## src/rtl/mem_writer.sv

```systemverilog
// Burst loader for a small lookup memory with a registered read-back port.
// Optional stored even parity per word is enabled by defining MEM_WRITER_PARITY_EN.
module mem_writer #(
  parameter int DATA_W = 10,
  parameter int DEPTH  = 10,
  parameter int ADDR_W = 4
) (
  input  logic              clk,
  input  logic              rst_n,
  input  logic              start,
  input  logic [ADDR_W-1:0] base_addr,
  input  logic [ADDR_W-1:0] length,
  input  logic              wr_valid,
  input  logic [DATA_W-1:0] wr_data,
  output logic              wr_ready,
  output logic              busy,
  output logic              done,
  output logic              err,
  input  logic [ADDR_W-1:0] rd_addr,
  output logic [DATA_W-1:0] rd_data
`ifdef MEM_WRITER_PARITY_EN
  ,
  output logic              rd_parity_err
`endif
);

`ifdef MEM_WRITER_PARITY_EN
  localparam int MEM_W = DATA_W + 1;
`else
  localparam int MEM_W = DATA_W;
`endif

  localparam logic [ADDR_W:0] DEPTH_X = DEPTH[ADDR_W:0];

  typedef enum logic [1:0] {
    IDLE,
    LOAD,
    DONE
  } state_t;

  state_t              state_q, state_d;
  logic [ADDR_W-1:0]   ptr_q, ptr_d;
  logic [ADDR_W-1:0]   rem_q, rem_d;
  logic                err_q, err_d;
  logic [DATA_W-1:0]   rd_data_q, rd_data_d;
  logic                mem_we;
  logic [MEM_W-1:0]    mem_wdata;
  logic [MEM_W-1:0]    rd_word;
  logic [ADDR_W:0]     end_sum;

  logic [MEM_W-1:0]    mem [DEPTH];

  always_comb begin
    state_d = state_q;
    ptr_d   = ptr_q;
    rem_d   = rem_q;
    err_d   = err_q;
    mem_we  = 1'b0;
    end_sum = {1'b0, base_addr} + {1'b0, length};
    case (state_q)
      IDLE: begin
        if (start) begin
          // Bursts that are empty or run past the last word are rejected whole.
          if ((length == '0) || (end_sum > DEPTH_X)) begin
            err_d   = 1'b1;
            state_d = DONE;
          end else begin
            err_d   = 1'b0;
            ptr_d   = base_addr;
            rem_d   = length;
            state_d = LOAD;
          end
        end
      end
      LOAD: begin
        if (wr_valid) begin
          mem_we = 1'b1;
          rem_d  = rem_q - ADDR_W'(1);
          if (rem_q == ADDR_W'(1)) begin
            state_d = DONE;
          end else begin
            ptr_d = ptr_q + ADDR_W'(1);
          end
        end
      end
      DONE:    state_d = IDLE;
      default: state_d = IDLE;
    endcase
  end

  always_ff @(posedge clk or negedge rst_n) begin
    if (!rst_n) begin
      state_q   <= IDLE;
      ptr_q     <= '0;
      rem_q     <= '0;
      err_q     <= 1'b0;
      rd_data_q <= '0;
    end else begin
      state_q   <= state_d;
      ptr_q     <= ptr_d;
      rem_q     <= rem_d;
      err_q     <= err_d;
      rd_data_q <= rd_data_d;
    end
  end

`ifdef MEM_WRITER_PARITY_EN
  assign mem_wdata = {^wr_data, wr_data};
`else
  assign mem_wdata = wr_data;
`endif

  // Storage is deliberately unreset so loaded contents survive rst_n.
  always_ff @(posedge clk) begin
    if (mem_we) begin
      mem[ptr_q] <= mem_wdata;
    end
  end

  always_comb begin
    rd_word = '0;
    if ({1'b0, rd_addr} < DEPTH_X) begin
      rd_word = mem[rd_addr];
    end
    rd_data_d = rd_word[DATA_W-1:0];
  end

`ifdef MEM_WRITER_PARITY_EN
  logic rd_perr_q, rd_perr_d;

  // Out-of-range reads yield an all-zero word, whose parity is consistent.
  assign rd_perr_d = ^rd_word;

  always_ff @(posedge clk or negedge rst_n) begin
    if (!rst_n) begin
      rd_perr_q <= 1'b0;
    end else begin
      rd_perr_q <= rd_perr_d;
    end
  end

  assign rd_parity_err = rd_perr_q;
`endif

  assign wr_ready = (state_q == LOAD);
  assign busy     = (state_q != IDLE);
  assign done     = (state_q == DONE);
  assign err      = err_q;
  assign rd_data  = rd_data_q;

endmodule

```

## config.mk

```make
export PLATFORM = ihp-sg13g2
export DESIGN_NAME = mem_writer
export DESIGN_NICKNAME = d
export VERILOG_FILES = /design/src/rtl/mem_writer.sv
export SDC_FILE = /design/constraint.sdc
export NUM_CORES = 1
export LEC_CHECK = 0
export BUFFER_PORTS_ARGS = -buffer_cell sg13g2_buf_4
export CAP_MARGIN = 5
export CORE_MARGIN = 24
export CORE_UTILIZATION = 65
export CTS_BUF_LIST = sg13g2_buf_4
export CTS_CLUSTER_DIAMETER = 120
export DETAILED_ROUTE_END_ITERATION = 8
export GPL_TIMING_DRIVEN = 1
export PLACE_DENSITY = 0.93
export SLEW_MARGIN = 20
export SYNTH_ARGS = -nofsm -noshare
export SYNTH_HDL_FRONTEND = slang
export SYNTH_SLANG_ARGS = --single-unit
```

## constraint.sdc

```tcl
create_clock -name clk -period 3 [get_ports clk]
set_input_delay 0.6 -clock clk [delete_from_list [all_inputs] [get_ports clk]]
set_output_delay 0.6 -clock clk [all_outputs]
set_load 0.03 [all_outputs]
```

## ihp-sg13g2_excerpts/config.mk

```make
# Some lines of ihp-sg13g2/config.mk
# A value set with ?= is a default, which the design's own settings replace.
export DONT_USE_CELLS += \
sg13g2_lgcp_1 \
sg13g2_sighold \
sg13g2_slgcp_1 \
sg13g2_dfrbp_2
export MIN_ROUTING_LAYER    ?= Metal2
export MAX_ROUTING_LAYER    ?= Metal5
```

## ihp-sg13g2_excerpts/tech.lef

```lef
# Some lines of ihp-sg13g2/lef/sg13g2_tech.lef
LAYER Metal2
  TYPE ROUTING ;
  DIRECTION VERTICAL ;
  PITCH 0.48 ;
  WIDTH 0.20 ;
END Metal2
LAYER Metal3
  TYPE ROUTING ;
  DIRECTION HORIZONTAL ;
  PITCH 0.42 ;
  WIDTH 0.20 ;
END Metal3
LAYER Metal4
  TYPE ROUTING ;
  DIRECTION VERTICAL ;
  PITCH 0.48 ;
  WIDTH 0.20 ;
END Metal4
LAYER Metal5
  TYPE ROUTING ;
  DIRECTION HORIZONTAL ;
  PITCH 0.42 ;
  WIDTH 0.20 ;
END Metal5
# Some lines of ihp-sg13g2/lef/sg13g2_stdcell.lef
SITE CoreSite
  CLASS CORE ;
  SIZE 0.48 BY 3.78 ;
END CoreSite
```

## ihp-sg13g2_excerpts/setRC.tcl

```tcl
# Some lines of ihp-sg13g2/setRC.tcl
# Resistance in kohm and capacitance in pF, per um of wire. Final timing uses extracted values instead.
set_layer_rc -layer Metal2 -resistance 2.53519E-03 -capacitance 1.69121E-04
set_layer_rc -layer Metal3 -resistance 1.54329E-03 -capacitance 1.82832E-04
set_layer_rc -layer Metal4 -resistance 6.31424E-04 -capacitance 1.66454E-04
set_layer_rc -layer Metal5 -resistance 6.84051E-04 -capacitance 8.57431E-05
set_wire_rc -signal -resistance 2.07259E-03 -capacitance 1.73072E-04
set_wire_rc -clock -resistance 2.48603E-03 -capacitance 1.44812E-04
```

## ihp-sg13g2_excerpts/cells.lib

```liberty
/* Parts of the Liberty data used for synthesis and timing (excerpt, values as in the source). It
   holds, for a selection of cell families, the type with the most instances after synthesis. It
   also covers part of the worst setup path after synthesis. Delay tables are given for some arcs of
   that path, cut to the rows and columns near its slews and loads. Of an arc's conditions, only
   those that set its delay on the path are kept. Other cells, attributes and tables are omitted. */
/* ihp-sg13g2/lib/sg13g2_stdcell_typ_1p20V_25C.lib */
library (sg13g2_stdcell_typ_1p20V_25C) {
  delay_model : table_lookup;
  capacitive_load_unit (1,pf);
  leakage_power_unit : "1pW";
  time_unit : "1ns";
  voltage_unit : "1V";
  input_threshold_pct_fall : 50;
  input_threshold_pct_rise : 50;
  nom_temperature : 25;
  nom_voltage : 1.2;
  output_threshold_pct_fall : 50;
  output_threshold_pct_rise : 50;
  slew_lower_threshold_pct_fall : 20;
  slew_lower_threshold_pct_rise : 20;
  slew_upper_threshold_pct_fall : 80;
  slew_upper_threshold_pct_rise : 80;
  operating_conditions (sg13g2_stdcell_typ_1p20V_25C) {
    process : 1;
    temperature : 25;
    voltage : 1.2;
  }
  lu_table_template (TIMING_DELAY_7x7ds1) {
    variable_1 : input_net_transition;
    variable_2 : total_output_net_capacitance;
  }
  cell (sg13g2_a221oi_1) {
    area : 14.5152;
    pin (Y) {
      direction : "output";
      function : "!((A1*A2)+(B1*B2)+C1)";
      timing () {
        related_pin : "A2";
        timing_sense : negative_unate;
        timing_type : combinational;
        when : "(A1 * B1 * !B2 * !C1)";
        cell_rise (TIMING_DELAY_7x7ds1) {
          index_1 ("0.0186, 0.0966");
          index_2 ("0.001, 0.0234, 0.039");
          values ( \
            "0.118621, 0.318279, 0.455509", \
            "0.148888, 0.349803, 0.48724" \
          );
        }
      }
    }
    pin (A1) {
      direction : "input";
      capacitance : 0.00296655;
    }
    pin (A2) {
      direction : "input";
      capacitance : 0.00300247;
    }
    pin (B1) {
      direction : "input";
      capacitance : 0.00292453;
    }
    pin (B2) {
      direction : "input";
      capacitance : 0.00302059;
    }
    pin (C1) {
      direction : "input";
      capacitance : 0.0028559;
    }
  }
  cell (sg13g2_buf_1) {
    area : 7.2576;
    cell_leakage_power : 110.317;
    pin (X) {
      direction : "output";
      function : "A";
      timing () {
        related_pin : "A";
        timing_sense : positive_unate;
        timing_type : combinational;
        cell_fall (TIMING_DELAY_7x7ds1) {
          index_1 ("0.0186, 0.0966");
          index_2 ("0.001, 0.0234");
          values ( \
            "0.0526983, 0.107891", \
            "0.0854813, 0.142136" \
          );
        }
      }
    }
    pin (A) {
      direction : "input";
      capacitance : 0.00226339;
    }
  }
  cell (sg13g2_dfrbpq_1) {
    area : 48.9888;
    cell_leakage_power : 510.516;
    pin (Q) {
      direction : "output";
      function : "IQ";
    }
    pin (CLK) {
      direction : "input";
      capacitance : 0.00276968;
    }
    pin (D) {
      direction : "input";
      capacitance : 0.00141962;
    }
    pin (RESET_B) {
      direction : "input";
      capacitance : 0.00508666;
    }
    ff (IQ,IQN) {
      clear : "RESET_B'";
      clocked_on : "CLK";
      next_state : "D";
    }
  }
  cell (sg13g2_mux2_1) {
    area : 18.144;
    cell_leakage_power : 246.339;
    pin (X) {
      direction : "output";
      function : "(!S*A0)+(S*A1)";
    }
    pin (A0) {
      direction : "input";
      capacitance : 0.00278055;
    }
    pin (A1) {
      direction : "input";
      capacitance : 0.00288461;
    }
    pin (S) {
      direction : "input";
      capacitance : 0.00505031;
    }
  }
  cell (sg13g2_nand2_1) {
    area : 7.2576;
    cell_leakage_power : 81.2456;
    pin (Y) {
      direction : "output";
      function : "!(A*B)";
    }
    pin (A) {
      direction : "input";
      capacitance : 0.00288593;
    }
    pin (B) {
      direction : "input";
      capacitance : 0.00297812;
    }
  }
  cell (sg13g2_nor3_1) {
    area : 9.072;
    pin (Y) {
      direction : "output";
      function : "!(A+B+C)";
      timing () {
        related_pin : "B";
        timing_sense : negative_unate;
        timing_type : combinational;
        cell_fall (TIMING_DELAY_7x7ds1) {
          index_1 ("0.174, 0.3294, 0.6408");
          index_2 ("0.001, 0.0234");
          values ( \
            "0.071386, 0.158705", \
            "0.0924749, 0.211859", \
            "0.12004, 0.28928" \
          );
        }
      }
    }
    pin (A) {
      direction : "input";
      capacitance : 0.00301098;
    }
    pin (B) {
      direction : "input";
      capacitance : 0.00302226;
    }
    pin (C) {
      direction : "input";
      capacitance : 0.00289876;
    }
  }
  cell (sg13g2_or2_1) {
    area : 9.072;
    pin (X) {
      direction : "output";
      function : "(A+B)";
      timing () {
        related_pin : "A";
        timing_sense : positive_unate;
        timing_type : combinational;
        cell_fall (TIMING_DELAY_7x7ds1) {
          index_1 ("0.0186, 0.0966");
          index_2 ("0.001, 0.0234");
          values ( \
            "0.0927283, 0.157376", \
            "0.122088, 0.187558" \
          );
        }
      }
    }
    pin (A) {
      direction : "input";
      capacitance : 0.00246875;
    }
    pin (B) {
      direction : "input";
      capacitance : 0.00229712;
    }
  }
}
```

Cells and area after synthesis, for the excerpt's cell types:

Instances and area
* dfrbpq_1: count 121, area 5927.6 µm²
* mux2_1: count 111, area 2014.0 µm²
* buf_1: count 22, area 159.7 µm²
* nand2_1: count 22, area 159.7 µm²
* or2_1: count 8, area 72.6 µm²
* a221oi_1: count 6, area 87.1 µm²
* nor3_1: count 3, area 27.2 µm²
* other types (23): count 137, area 1904.7 µm²
* total: count 430, area 10352.5 µm²

Slew, load and delay along the worst setup path after synthesis:

OpenSTA, ideal clock, no wires.

* kind: input port to flip-flop
* input arrival: 0.6000 ns

Arc by arc
* or2_1: pins A to X, edges fall to fall, slew at the input 0.0000 ns, load 0.0030 pF, arc delay 0.0914 ns, output arrival 0.6914 ns
* a221oi_1: pins A2 to Y, edges fall to rise, slew at the input 0.0276 ns, load 0.0089 pF, arc delay 0.1929 ns, output arrival 0.8842 ns
* nor3_1: pins B to Y, edges rise to fall, slew at the input 0.1798 ns, load 0.0050 pF, arc delay 0.0879 ns, output arrival 0.9721 ns
* or2_1: pins A to X, edges fall to fall, slew at the input 0.0578 ns, load 0.0022 pF, arc delay 0.1110 ns, output arrival 1.0832 ns
* buf_1: pins A to X, edges fall to fall, slew at the input 0.0263 ns, load 0.0145 pF, arc delay 0.0893 ns, output arrival 1.1725 ns
* a221oi_1: pins A2 to Y, edges fall to rise, slew at the input 0.0540 ns, load 0.0014 pF, arc delay 0.1360 ns, output arrival 1.3085 ns

* data arrival time: 1.3085 ns
* required time: 2.8621 ns
* path slack: 1.5536 ns

==> flow_summary.json <==
{
  "status": "finished, violations left",
  "violations": "fanout limit",
  "final_common_cell": "dfrbpq_1",
  "pin_count": 40,
  "synth_area_leaders": "dfrbpq_1, mux2_1, mux4_1, buf_1, nand2_1",
  "grt_overflow_total": 0,
  "drive_gt1_share_pct": 14.8,
  "vias": 3866,
  "avgViaCountPerCell": 6.21,
  "worst_ep_required_time_ns": 3.25,
  "clockPowerShare_pct": 20.4,
  "worstHoldPathType": "register to register",
  "nFillCells": 533,
  "drv_fanout": 1,
  "first_iter_violations": 331,
  "critPathMaxStageDelay_ns": 0.60,
  "cp_top_family": "simple AND/OR/NAND/NOR gates",
  "first_global_vias": 4263,
  "power.internal_w": 0.00406,
  "crit_chain": "buf_4 > nand3b_1 > nor4_1 > buf_1 > mux2_1",
  "crit_buf_inv": 2,
  "antenna_found_initial": 0,
  "swShare_pct": 20.4,
  "setup_tns_ns": 0,
  "clkSinkCount": 121,
  "cts-root-buf": "buf_4",
  "nets": 644,
  "track_usage_pct": 8.68,
  "detail-route-antenna-nets": 0,
  "place.gp.congestion": 0.492,
  "finalCritPeriodShare_pct": 59.4,
  "p_per_area_mw_per_mm2": 415,
  "crit_type": "input pin to register",
  "period_needed_ns": 1.78,
  "area_growth_pct": 18.6,
  "maxCapViolCount": 0,
  "syn_inst": 430,
  "htree_levels": 5,
  "syn-cell-area_sq_mm": 0.0104,
  "wl_per_cell_microns": 30.5,
  "die_area_sq_mm": 0.0303,
  "reg2reg_from": "state_q[1]$_DFFE_PN0P_",
  "max_slew_margin_pct": 74.3,
  "synth_top_area_share_pct": 57.3,
  "fp.coreArea_sq_mm": 0.0152,
  "ys_ff_latch": 121,
  "fin_area_sq_mm": 0.0123,
  "setup_viol": 0,
  "placed_area_sq_mm": 0.0115,
  "antenna_cells": 0,
  "rr_worst_depth": 4,
  "ctsResizeCount": 0,
  "finClkSkew_ns": 0.0155,
  "whs_path_depth": 2,
  "tap_cells": 0,
  "clk_latency_ns": 0.38,
  "power_switching_w": 0.00104,
  "fmax_mhz": 561,
  "multi_input_area_sq_mm": 0.00396,
  "worst-path-max-fanout": 7,
  "seqPwrFrac_pct": 62.6,
  "die_height_microns": 174,
  "io_buffers": 39,
  "power.leakage_nw": 269,
  "hold_viol_final": 0,
  "reg2reg_to": "mem[8][0]$_DFFE_PP_",
  "drt_pass1_iterations": 4,
  "total_power_w": 0.00510,
  "fp-row-count": 32,
  "layout_common_cells": "dfrbpq_1, mux2_1, tiehi",
  "cts_tree": "done",
  "seq_area_sq_mm": 0.00593,
  "cts_setup_buffers": 0,
  "ys_seq_area_share_pct": 57.3,
  "dp_hpwl_mm": 13.9,
  "cts-buffers-inserted": 49,
  "drc": 0,
  "vdd_ir_drop_max_uv": 6160,
  "min_from": "err$_DFFE_PN0P_",
  "crit_arrival_ns": 2.04,
  "cp-end-kind": "register",
  "clk_pin_slew_ns": 0.04,
  "synth.avg_cell_area_sq_um": 24.1,
  "start_kind": "input pin",
  "rsz0062_at_grt": "no",
  "grt_pass1_wl_mm": 30.2,
  "finalWirelength_mm": 19.0,
  "r2r_setup_slack_ns": 1.24,
  "p_comb_share_pct": 17.0,
  "slew_viol_final": 0,
  "clockBufferDepth": 3,
  "grt_max_degree": 17,
  "worst_slew_pin_slew_ns": 0.646,
  "min_to": "err$_DFFE_PN0P_",
  "synth_warnings": 1,
  "cts_hold_buf": 0,
  "crit_slowest_cell": "nor4_1",
  "die_x_microns": 174,
  "synth_top_area_cell": "dfrbpq_1",
  "ys_types": 30,
  "start_util_pct": 68.1
}
-- synthesized netlist by cell type (all sizes together) --
| cell type | number |
|---|---|
| buf | 37 |
| a22oi | 12 |
| nand2b | 2 |
| o21ai | 17 |
| nand3b | 1 |
| inv | 16 |
| nand4 | 3 |
| nor2 | 12 |
| and3 | 2 |
| mux2 | 111 |
| mux4 | 20 |
| nand3 | 6 |
| a21oi | 10 |
| or3 | 3 |
| and2 | 2 |
| a221oi | 6 |
| a21o | 4 |
| nor2b | 6 |
| tiehi | 1 |
| or2 | 8 |
| nand2 | 22 |
| dfrbpq | 121 |
| nor4 | 4 |
| nor3 | 4 |
-- cell type report --
class,instances,share of cell area (%)
Clock inverter,7,0.310
Timing Repair Buffer,75,6.74
Clock buffer,49,5.79
Sequential cell,121,48.3
Inverter,16,0.709
Multi-Input combinational cell,255,32.3
Tie cell,100,5.91
-- cell families after synthesis --
family | Yosys count | synth area share, %
muxes | 131 | 26.8
DFF | 121 | 57.3
and+or+nand+nor | 75 | 6.45
buffers and inverters | 53 | 4.40
AOI/OAI and AO/OA | 49 | 5.01
other | 1 | 0.0701
-- registers in the layout, indices dropped and copies added (netlist names) --
signal,flops
err,1
mem,100
ptr_q,4
rd_data,10
rem_q,4
state_q,2
-- worst reg2reg max path: cells and delay by family (launching register included) --
| kind | cells | stage delay [ns] |
|---|---|---|
| AND/OR/NAND/NOR | 2 | 0.91 |
| buffers and inverters | 1 | 0.30 |
| multiplexers | 1 | 0.20 |
| flip-flops | 1 | 0.24 |
-- power groups by stage --
stage                     Sequential [W]  Clock [W]  Combinational (W)
final                            0.00319    0.00104           0.000867
after global placement           0.00318          0           0.000812
after global routing             0.00323    0.00113           0.000942
after floorplan                  0.00315          0           0.000630
after CTS                        0.00319    0.00104           0.000861
after detailed placement         0.00321          0           0.000842
-- through the flow --
step / worst slack (ns) / utilization [%] / hold WS, ns / std cells
6_report: 1.22 / 80.7 / 0.298 / 623
5_1_grt: 1.14 / 80.7 / 0.311 / 623
4_1_cts: 1.27 / 80.7 / 0.300 / 623
3_5_place_dp: 0.875 / 75.8 / 0.287 / 567
3_3_place_gp: 1.00 / 75.8 / 0.288 / 567
2_1_floorplan: 1.55 / - / 0.299 / 529
-- layer usage --
metal | vias to the layer above | GRT usage [%] | wire, microns | share of wire, %
Metal1 | 1953 | - | - | -
Metal2 | 1772 | 21.9 | 10000 | 53
Metal3 | 138 | 13.3 | 8090 | 43
Metal4 | 3 | 0.480 | 880 | 4.6
Metal5 | - | 0 | 9 | 0.047
-- worst max-delay path by stage --
stage | end | start | slack (ns) | cells after the start
CTS | mem[8][0]$_DFFE_PP_ | wr_valid | 1.27 | 5
global placement | mem[8][5]$_DFFE_PP_ | wr_valid | 1.00 | 5
finish | mem[8][0]$_DFFE_PP_ | wr_valid | 1.22 | 5
floorplan | ptr_q[2]$_DFFE_PN0P_ | base_addr[2] | 1.55 | 6
detailed placement | mem[8][3]$_DFFE_PP_ | wr_valid | 0.88 | 5
global route | mem[8][0]$_DFFE_PP_ | state_q[1]$_DFFE_PN0P_ | 1.14 | 4
Note: power is estimated with default switching activity, not from simulation.
